<file path="config.mk">
export PLATFORM = asap7
export DESIGN_NAME = sisc_fetch
export DESIGN_NICKNAME = d
export VERILOG_FILES = /design/src/rtl/sisc_pkg.sv /design/src/rtl/sisc_pc.sv /design/src/rtl/sisc_fetch.sv
export SDC_FILE = /design/constraint.sdc
export NUM_CORES = 1
export LEC_CHECK = 0
export BUFFER_PORTS_ARGS = -buffer_cell BUFx2_ASAP7_75t_R
export CAP_MARGIN = 25
export CORE_UTILIZATION = 52
export CORNER = TC
export CTS_CLUSTER_SIZE = 40
export DETAILED_ROUTE_END_ITERATION = 6
export PLACE_DENSITY = 0.82
export SLEW_MARGIN = 5
export SYNTH_ARGS = -nofsm -noshare
export SYNTH_HDL_FRONTEND = slang
export SYNTH_SLANG_ARGS = --single-unit
</file>
<file path="constraint.sdc">
# times in ps, capacitances in fF
create_clock -name clk -period 320 [get_ports clk]
set_input_delay 64 -clock clk [delete_from_list [all_inputs] [get_ports clk]]
set_output_delay 64 -clock clk [all_outputs]
set_load 10 [all_outputs]
</file>
<file path="src/rtl/sisc_pkg.sv">
// sisc_pkg
// Shared definitions for the SISC core: default datapath widths, the fetch
// state encoding, and the opcode field layout used by fetch to spot HALT.
// The HALTED state and the is_halt helper are only used when the core is
// built with SISC_FETCH_HALT_EN defined.

package sisc_pkg;

  localparam int ADDR_W  = 16;
  localparam int INSTR_W = 32;

  // Opcode field occupies the top nibble of every instruction word.
  localparam int OPC_MSB = 31;
  localparam int OPC_LSB = 28;
  localparam int OPC_W   = OPC_MSB - OPC_LSB + 1;

  localparam logic [OPC_W-1:0] OPC_HALT = 4'hF;

  // Fetch FSM encoding, kept as plain constants so older tools and the
  // existing decode-side debug scripts can keep matching raw state values.
  typedef logic [2:0] fetch_state_t;

  localparam fetch_state_t ST_IDLE    = 3'd0;
  localparam fetch_state_t ST_REQ     = 3'd1;
  localparam fetch_state_t ST_HOLD    = 3'd2;
  localparam fetch_state_t ST_DISCARD = 3'd3;
  localparam fetch_state_t ST_HALTED  = 3'd4;

  function automatic logic is_halt(input logic [INSTR_W-1:0] instr);
    return instr[OPC_MSB:OPC_LSB] == OPC_HALT;
  endfunction

endpackage

</file>
<file path="src/rtl/sisc_pc.sv">
// sisc_pc
// Program counter register for the fetch stage. Reset has top priority, then
// a branch load, then the post-fetch increment. The increment wraps naturally
// from all-ones back to zero.
//
// Ports:
//   clk     core clock, rising edge
//   rst     synchronous active-high reset, loads RESET_PC
//   load    load target into the PC this cycle
//   target  branch target address
//   inc     advance the PC by one word
//   pc      current program counter

module sisc_pc
  import sisc_pkg::*;
#(
  parameter int                    ADDR_W   = sisc_pkg::ADDR_W,
  parameter logic [ADDR_W-1:0]     RESET_PC = '0
) (
  input  logic              clk,
  input  logic              rst,
  input  logic              load,
  input  logic [ADDR_W-1:0] target,
  input  logic              inc,
  output logic [ADDR_W-1:0] pc
);

  always_ff @(posedge clk) begin
    if (rst) begin
      pc <= RESET_PC;
    end else if (load) begin
      pc <= target;
    end else if (inc) begin
      pc <= pc + 1'b1;
    end
  end

endmodule

</file>
<file path="src/rtl/sisc_fetch.sv">
// sisc_fetch
// Instruction fetch stage of the SISC core. Requests one word at a time from
// instruction memory (req held until ack), latches it into the IR and offers
// it to decode with a valid/ready handshake. No prefetch: the next request
// only starts once decode has taken the current instruction. A taken branch
// from execute redirects the PC; a request already on the bus cannot be
// withdrawn, so its eventual ack is swallowed in DISCARD.
//
// Build option: define SISC_FETCH_HALT_EN to make opcode 4'hF stop fetch in a
// terminal HALTED state (left only by rst) and to add the 'halted' output.
//
// Ports:
//   clk, rst    core clock and synchronous active-high reset
//   imem_req    request to instruction memory, held until imem_ack
//   imem_addr   requested word address (the PC)
//   imem_ack    one-cycle pulse, imem_data valid
//   imem_data   returned instruction word
//   ir          instruction register presented to decode
//   ir_valid    ir holds an instruction not yet consumed
//   ir_ready    decode accepts ir this cycle
//   br_taken    execute redirects fetch this cycle
//   br_target   redirect address
//   halted      (SISC_FETCH_HALT_EN only) fetch stopped on HALT
//   pc_out      address of the instruction currently in ir

module sisc_fetch
  import sisc_pkg::*;
#(
  parameter int                ADDR_W   = sisc_pkg::ADDR_W,
  parameter int                INSTR_W  = sisc_pkg::INSTR_W,
  parameter logic [ADDR_W-1:0] RESET_PC = 16'h0000
) (
  input  logic               clk,
  input  logic               rst,
  output logic               imem_req,
  output logic [ADDR_W-1:0]  imem_addr,
  input  logic               imem_ack,
  input  logic [INSTR_W-1:0] imem_data,
  output logic [INSTR_W-1:0] ir,
  output logic               ir_valid,
  input  logic               ir_ready,
  input  logic               br_taken,
  input  logic [ADDR_W-1:0]  br_target,
`ifdef SISC_FETCH_HALT_EN
  output logic               halted,
`endif
  output logic [ADDR_W-1:0]  pc_out
);

  fetch_state_t      state;
  fetch_state_t      next_state;
  logic [ADDR_W-1:0] pc;
  logic              pc_load;
  logic              pc_inc;
  logic              capture;

  sisc_pc #(
    .ADDR_W   (ADDR_W),
    .RESET_PC (RESET_PC)
  ) u_pc (
    .clk    (clk),
    .rst    (rst),
    .load   (pc_load),
    .target (br_target),
    .inc    (pc_inc),
    .pc     (pc)
  );

  // Next-state and PC control. A branch always redirects the PC; whether the
  // FSM can go straight to REQ depends on whether a request is still in flight
  // without its ack.
  always_comb begin
    next_state = state;
    capture    = 1'b0;
    pc_inc     = 1'b0;
    pc_load    = br_taken;
    case (state)
      ST_IDLE: begin
        next_state = ST_REQ;
      end
      ST_REQ: begin
        if (br_taken) begin
          next_state = imem_ack ? ST_REQ : ST_DISCARD;
        end else if (imem_ack) begin
          next_state = ST_HOLD;
          capture    = 1'b1;
          pc_inc     = 1'b1;
        end
      end
      ST_HOLD: begin
        if (br_taken) begin
          next_state = ST_REQ;
        end else if (ir_ready) begin
`ifdef SISC_FETCH_HALT_EN
          next_state = is_halt(ir) ? ST_HALTED : ST_REQ;
`else
          next_state = ST_REQ;
`endif
        end
      end
      ST_DISCARD: begin
        if (imem_ack) begin
          next_state = ST_REQ;
        end
      end
`ifdef SISC_FETCH_HALT_EN
      ST_HALTED: begin
        next_state = ST_HALTED;
        pc_load    = 1'b0;
      end
`endif
      default: begin
        next_state = ST_IDLE;
      end
    endcase
  end

  // State, IR and handshake registers. ir_valid drops on consumption or on
  // any branch; a branch coinciding with ir_ready counts as one consumption.
  always_ff @(posedge clk) begin
    if (rst) begin
      state    <= ST_IDLE;
      ir       <= '0;
      ir_valid <= 1'b0;
      pc_out   <= '0;
    end else begin
      state <= next_state;
      if (capture) begin
        ir       <= imem_data;
        pc_out   <= pc;
        ir_valid <= 1'b1;
      end else if (br_taken || (state == ST_HOLD && ir_ready)) begin
        ir_valid <= 1'b0;
      end
    end
  end

  assign imem_req  = (state == ST_REQ) || (state == ST_DISCARD);
  assign imem_addr = pc;

`ifdef SISC_FETCH_HALT_EN
  assign halted = (state == ST_HALTED);
`endif

endmodule

</file>
==> impl_metrics.toml, run 1 <==
[critical_path]
required_ps = 375
path_cells = "INVx1 > AND4x1 > BUFx6f > BUFx6f > OA211x2 > OR4x1"
critPathBufInv = 3
cp_top_family = "buffers and inverters"
critPathMostFrequentCell = "BUFx6f_ASAP7_75t_R"
worstSetupEndpointType = "register"
cp_data_arrival_time_ps = 346
maximum_cell_stage_delay_along_the_critical_path_ps = 80
path_class = "reg -> reg"
slowest_cp_cell = "DFFHQNx1_ASAP7_75t_R"
critPathMaxFanout = 25
setup.worst_path.start_class = "register"

[sta]
hold_slack_ps = 19.1
worst-slew-pin-transition_ps = 88.0
final_max_slew_viol_count = 0
rsz0062_at_grt = "false"
fin_skew_ps = 7.07
setup-violations-final = 0
max-slew-margin-rel_pct = 72.5
totalNegativeSetupSlack_ps = 0
upper_clock_frequency_limit_ghz = 3.44
min_period_ps = 290
timing.final.hold_violations = 0
layout_worst_path_cycle_share_pct = 90.8

[run_status]
status = "completed"

[route]
routed-wl-m4_um = 121
route.vias.total = 3583
route.final.wire_length_um = 983
post-route-drc-count = 0
vias_per_cell = 6.42
drt_pre_antenna_iters = 3
detail_route.iter0.violations = 104
m2_length_um = 345
route.m3.wl_um = 459
route.detailed.wl_per_inst_um = 1.76
ant_nets = 0

[clock_network]
htree_num_levels = 3
cts_resized = 0
max-clock-path-buffers = 2
postCtsSetupBuffers = 0
cts.hold.buffers_added = 0
cts_tree = "built"
ctsRootBufferMaster = "BUFx2_ASAP7_75t_R"
cts_buffers = 9
cts.reportedPaths.clkPinSlew_ps = 35
insertion_delay_ps = 62
numClockSinks = 67

[synth]
synth_fa_ha_area_share_pct = 0
synth.net_count = 423
yosys.area_share.xor_xnor_pct = 0.772
yosysSeqAreaShare_pct = 43.1
synth.avg_cell_area_um2 = 0.122
ys_seq_elements = 67
post_synth_inst_count = 370
yosysUniqueCellTypes = 24
total_standard_cell_area_after_synthesis_um2 = 45.3
yosys_warnings = 1
yosys.area_share.simple_pct = 20.5
synth_compound_gate_area_share_pct = 23.7
synth_comb_area_leader = "compound AO/OA/AOI/OAI gates"

[final_layout]
finish.instance_area_um2 = 56.8
layout-area-overhead-vs-synth_pct = 25.4
antenna-diode-count = 0
number_of_standard_cells_in_the_layout_taps_in_and_fillers_out = 558
num-nets-final = 540
post_route_cells_drive_above_1_share_pct = 52.9

[grt]
grt_start_max_net_pins = 32
use_m3_pct = 18.6
m2_usage_pct = 20.6
grt.total_usage_pct = 9.48
number_of_global_route_vias_before_repair = 3549
grt_most_used_layer = "M2"
grt.m4_usage_pct = 3.60
grt_overflow = 0
first_pass_grt_wire_length_um = 1560

[run]
max_cap_viol_count = 0

[pwr]
peakVddDrop_v = 0.00348
logic_pwr_share_pct = 23.4
pwr_density_cell_mw_per_mm2 = 10000
p_switching_w = 0.000178
leakagePower_nw = 54.7
share_seq_of_total_power_pct = 47.6
finalPower_w = 0.000571
power.switching_fraction_pct = 31.1
intPower_w = 0.000393
power.share.clock_pct = 29.0

[placement]
place.gp.congestion = 0.526
post-place-cells = 544
placed_cell_area_um2 = 55.2
hpwl_um = 742
place.port_buffers = 118

[floorplan]
top_level_ports = 119
fp.coreArea_um2 = 85.3
die_y_um = 11.3
floorplan.rows = 34
die_width_um = 11.3
floorplan.initialDensity_pct = 53.1
design.die.area_um2 = 128

[worst_hold_path]
worstHoldPathType = "in -> reg"
routing by layer:
metal / vias to the layer above / part of all wire (%)
M1: 1450 / -
M2: 1822 / 35
M3: 239 / 47
M4: 72 / 12
M5: 0 / 5.7
M6: 0 / 0
M7: - / 0
registers in the layout, summed over array words and instances (netlist names):
| register | count |
|---|---|
| ir | 32 |
| pc_out | 16 |
| u_pc.pc | 16 |
| state | 2 |
| ir_valid | 1 |
cell usage after synthesis:
| cell type | n | area [um^2] |
|---|---|---|
| INVx1_ASAP7_75t_R | 75 | 3.28 |
| DFFHQNx1_ASAP7_75t_R | 67 | 19.5 |
| OA211x2_ASAP7_75t_R | 51 | 5.95 |
| OR2x2_ASAP7_75t_R | 40 | 3.50 |
| NAND2x1_ASAP7_75t_R | 23 | 2.01 |
| BUFx2_ASAP7_75t_R | 21 | 1.53 |
| OA21x2_ASAP7_75t_R | 17 | 1.74 |
| OR3x1_ASAP7_75t_R | 11 | 0.962 |
| OR4x1_ASAP7_75t_R | 10 | 1.02 |
| AOI21x1_ASAP7_75t_R | 9 | 1.05 |
| AO21x1_ASAP7_75t_R | 8 | 0.700 |
| AO32x1_ASAP7_75t_R | 6 | 0.700 |
| AND3x1_ASAP7_75t_R | 5 | 0.437 |
| NOR2x1_ASAP7_75t_R | 5 | 0.437 |
| AND2x2_ASAP7_75t_R | 4 | 0.350 |
| BUFx3_ASAP7_75t_R | 4 | 0.350 |
| OAI21x1_ASAP7_75t_R | 4 | 0.467 |
| AND4x1_ASAP7_75t_R | 2 | 0.204 |
| OR5x1_ASAP7_75t_R | 2 | 0.233 |
| XNOR2x1_ASAP7_75t_R | 2 | 0.350 |
| AND5x1_ASAP7_75t_R | 1 | 0.117 |
| AO22x1_ASAP7_75t_R | 1 | 0.131 |
| BUFx4f_ASAP7_75t_R | 1 | 0.117 |
| BUFx6f_ASAP7_75t_R | 1 | 0.146 |
power groups by stage:
| stage | Combinational [W] | Clock (W) | Sequential, W |
|---|---|---|---|
| after floorplan | 0.000103 | 0 | 0.000281 |
| after global placement | 0.000133 | 0 | 0.000282 |
| after detailed placement | 0.000134 | 0 | 0.000282 |
| after CTS | 0.000134 | 0.000167 | 0.000272 |
| after global routing | 0.000138 | 0.000175 | 0.000272 |
| final | 0.000133 | 0.000166 | 0.000272 |
kinds of logic after synthesis:
logic type / after synthesis
AOI/OAI and AO/OA: 96
xor gates and xnor gates: 2
buffers and inverters: 102
DFF: 67
and+or+nand+nor: 103
per-stage QoR:
step                utilization, %  setup WS [ps]
finish                        66.6           29.6
global route                  66.6           22.7
CTS                           66.6           35.9
detailed placement            64.8           18.6
global placement              64.8           22.2
floorplan                        -           24.9
tightest hold or removal path, stage by stage:
cell and delay (ps):
BUFx2_ASAP7_75t_R 15, NAND2x1_ASAP7_75t_R 10, AOI21x1_ASAP7_75t_R 10
layout by cell type (no fill, tap or decap):
cell                  synthesis  layout
OAI21x1_ASAP7_75t_R           4       4
OA211x2_ASAP7_75t_R          51      51
OR4x1_ASAP7_75t_R            10      10
AND2x2_ASAP7_75t_R            4       4
AO21x1_ASAP7_75t_R            8       8
BUFx3_ASAP7_75t_R             4      12
BUFx24_ASAP7_75t_R            0       1
OR2x2_ASAP7_75t_R            40      40
AND5x1_ASAP7_75t_R            1       1
BUFx4f_ASAP7_75t_R            1       4
AND3x1_ASAP7_75t_R            5       5
OR5x1_ASAP7_75t_R             2       2
BUFx2_ASAP7_75t_R            21     127
NAND2x1_ASAP7_75t_R          23      23
NOR2x1_ASAP7_75t_R            5       5
AOI21x1_ASAP7_75t_R           9       9
DFFHQNx1_ASAP7_75t_R         67      67
AO32x1_ASAP7_75t_R            6       6
XNOR2x1_ASAP7_75t_R           2       2
INVx1_ASAP7_75t_R            75      75
OA21x2_ASAP7_75t_R           17      17
OR3x1_ASAP7_75t_R            11      11
BUFx6f_ASAP7_75t_R            1       3
AND4x1_ASAP7_75t_R            2       2
AO22x1_ASAP7_75t_R            1       1
area by class of cell:
class / instances / area (um^2)
clock buffers: 14 / 1.56
fillers: 502 / 28.5
inverters: 75 / 3.28
multi-input cells: 201 / 20.4
flip-flops and latches: 67 / 19.5
well taps: 68 / 1.98
repair buffers: 133 / 10.1
final timing paths:
path,from,end,slack (ps),cells after the start
hold / removal,br_target[11],u_pc.pc[11]$_SDFFE_PP0P_,19,3
setup reg to reg,state[0]$_SDFFE_PP0P_,u_pc.pc[12]$_SDFFE_PP0P_,30,6
hold reg to reg,ir[0]$_SDFFE_PP0P_,ir[0]$_SDFFE_PP0P_,75,2
setup / recovery,state[0]$_SDFFE_PP0P_,u_pc.pc[12]$_SDFFE_PP0P_,30,6
Note: power is estimated with default switching activity, not from simulation.
==> run 2, diff against run 1 <==
--- a/config.mk
+++ b/config.mk
@@ -7,5 +7,4 @@
 export LEC_CHECK = 0
-export BUFFER_PORTS_ARGS = -buffer_cell BUFx2_ASAP7_75t_R
 export CAP_MARGIN = 25
-export CORE_UTILIZATION = 52
+export CORE_UTILIZATION = 45
 export CORNER = TC
@@ -13,3 +12,3 @@
 export DETAILED_ROUTE_END_ITERATION = 6
-export PLACE_DENSITY = 0.82
+export DONT_BUFFER_PORTS = 1
 export SLEW_MARGIN = 5
--- a/constraint.sdc
+++ b/constraint.sdc
@@ -4,2 +4,2 @@
 set_output_delay 64 -clock clk [all_outputs]
-set_load 10 [all_outputs]
+set_load 2 [all_outputs]
==> impl_metrics.toml, run 2 (same netlist as run 1, synthesis figures left out) <==
[sta]
fin_skew_ps = 6.27
max-slew-margin-rel_pct = 72.9
upper_clock_frequency_limit_ghz = 3.40
timing.final.hold_violations = 0
min_period_ps = 294
worst-slew-pin-transition_ps = 86.7
totalNegativeSetupSlack_ps = 0
rsz0062_at_grt = "false"
final_max_slew_viol_count = 0
layout_worst_path_cycle_share_pct = 91.8
final.setup.worst_slack_ps = 26.3
setup-violations-final = 0

[clock_network]
cts_resized = 0
htree_num_levels = 3
cts_buffers = 9
numClockSinks = 67
insertion_delay_ps = 64
ctsRootBufferMaster = "BUFx2_ASAP7_75t_R"
cts.reportedPaths.clkPinSlew_ps = 33
postCtsSetupBuffers = 0
cts_tree = "built"
max-clock-path-buffers = 2

[critical_path]
critPathMostFrequentCell = "OR3x1_ASAP7_75t_R"
rr_endpoint = "u_pc.pc[11]$_SDFFE_PP0P_"
setup.worst_path.start_class = "register"
critPathMaxFanout = 11
required_ps = 373
cp_data_arrival_time_ps = 347
worstSetupStartpoint = "u_pc.pc[3]$_SDFFE_PP0P_"
path_cells = "OR4x1 > OR3x1 > OR3x1 > AO21x1 > AOI21x1 > BUFx2"
maximum_cell_stage_delay_along_the_critical_path_ps = 75
ff2ff_path_depth = 6
path_class = "reg -> reg"
critical_path.reg2reg.startpoint = "u_pc.pc[3]$_SDFFE_PP0P_"
slowest_cp_cell = "OR4x1_ASAP7_75t_R"
ff2ff_setup_slack_ps = 26
worstSetupEndpointType = "register"

[route]
detail_route.iter0.violations = 56
ant_nets = 0
vias_per_cell = 7.07
route.detailed.wl_per_inst_um = 2.17
route.final.wire_length_um = 974
route.vias.total = 3168
post-route-drc-count = 0
drt_pre_antenna_iters = 3

[worst_hold_path]
worstHoldPathType = "in -> reg"
hp-start = "br_taken"
holdPathStages = 2
timing.hold.worst_endpoint = "u_pc.pc[0]$_SDFFE_PP0P_"

[final_layout]
layout.cells.most_common = "INVx1_ASAP7_75t_R"
largest_register_ffs = 32
regMostFlops = "ir"
layout.filler_cells = 520
num-nets-final = 424
post_route_cells_drive_above_1_share_pct = 38.6
antenna-diode-count = 0
finish.instance_area_um2 = 48.6
layout.cells.most_common_list = "INVx1_ASAP7_75t_R (75), DFFHQNx1_ASAP7_75t_R (67), OA211x2_ASAP7_75t_R (51)"
largestRegisters = "ir x32, pc_out x16, u_pc.pc x16"
layout-area-overhead-vs-synth_pct = 7.14

[grt]
first_pass_grt_wire_length_um = 1520
number_of_global_route_vias_before_repair = 3009
grt_overflow = 0
grt_start_max_net_pins = 48
grt.total_usage_pct = 8.18

[floorplan]
die_y_um = 12.0
floorplan.initialDensity_pct = 46.7
top_level_ports = 119
fp.coreArea_um2 = 97.1
design.die.area_um2 = 145
die_width_um = 12.0
floorplan.rows = 36

[pwr]
intPower_w = 0.000383
logic_pwr_share_pct = 12.8
peakVddDrop_v = 0.00315
power.switching_fraction_pct = 26.0
p_switching_w = 0.000135
pwr_density_cell_mw_per_mm2 = 10700
share_seq_of_total_power_pct = 52.4
leakagePower_nw = 43.9
power.share.clock_pct = 34.8

[placement]
place.port_buffers = 0
hpwl_um = 690
placed_cell_area_um2 = 46.3
dp_worst_setup_slack_ps = 42.0
place.gp.congestion = 0.526

[run_status]
status = "completed"

[run]
max_cap_viol_count = 0
-- run 2: cell count changes in the layout (fill, tap and decap cells not counted) --
cell,before,now
BUFx2_ASAP7_75t_R,127,16
BUFx10_ASAP7_75t_R,0,5
BUFx4f_ASAP7_75t_R,4,1
BUFx6f_ASAP7_75t_R,3,0
BUFx3_ASAP7_75t_R,12,10
BUFx24_ASAP7_75t_R,1,0
INVx5_ASAP7_75t_R,0,1
-- run 2: what timing repair did --
action                                  4_1_cts  5_1_grt
endpoints found under the hold margin         5        1
hold buffers                                  5        1
endpoints found under the setup margin        0        0
-- run 2: final cells by class --
class	count	area (um^2)	share of cell area [%]
inverters	75	3.28	6.76
multi-input cells	201	20.4	41.9
repair buffers	17	1.52	3.12
clock buffers	15	1.66	3.42
well taps	72	2.10	4.32
flip-flops and latches	67	19.5	40.2
clock inverters	1	0.102	0.210
-- run 2: critical path, delay by kind of cell, from the launching register on --
kind	cells	cell delay, ps
AO/OA/AOI/OAI	2	35
AND/OR/NAND/NOR	3	159
flip-flops	1	70
buffers and inverters	1	20
-- run 2: power by group through the flow --
stage | combinational (W) | clock, W | sequential (W)
after CTS | 0.0000666 | 0.000182 | 0.000272
final | 0.0000662 | 0.000180 | 0.000272
after global routing | 0.0000701 | 0.000189 | 0.000272
after floorplan | 0.0000620 | 0 | 0.000281
after detailed placement | 0.0000648 | 0 | 0.000283
after global placement | 0.0000648 | 0 | 0.000282
-- run 2: how the worst max path moves through the flow --
stage	endpoint	slack (ps)	cells past startpoint
final	u_pc.pc[11]$_SDFFE_PP0P_	26	6
after detailed placement	u_pc.pc[2]$_SDFFE_PP0P_	42	6
after global placement	u_pc.pc[10]$_SDFFE_PP0P_	45	5
after global routing	u_pc.pc[11]$_SDFFE_PP0P_	19	6
after CTS	u_pc.pc[11]$_SDFFE_PP0P_	28	6
after floorplan	pc_out[0]$_SDFFE_PP0P_	46	7
-- run 2: layer usage --
layer  part of all wire, %  wire length, um  global-route usage [%]  vias up
M1                       -                -                       -     1220
M2                      39              376                    17.5     1635
M3                      41              399                    14.2      236
M4                      13              123                    4.10       77
M5                     7.7               75                    4.83        0
M6                       0                0                       0        0
M7                       0                0                       0        -
-- run 2: through the flow --
| step | hold WS (ps) | power, W | utilization, % | cells |
|---|---|---|---|---|
| 2_1_floorplan | 71.3 | 0.000343 | - | 370 |
| 3_3_place_gp | 59.8 | 0.000347 | 47.7 | 426 |
| 3_5_place_dp | 60.1 | 0.000347 | 47.7 | 426 |
| 4_1_cts | 1.19 | 0.000521 | 49.9 | 447 |
| 5_1_grt | 0.324 | 0.000532 | 50.0 | 448 |
| 6_report | 5.98 | 0.000518 | 50.0 | 448 |
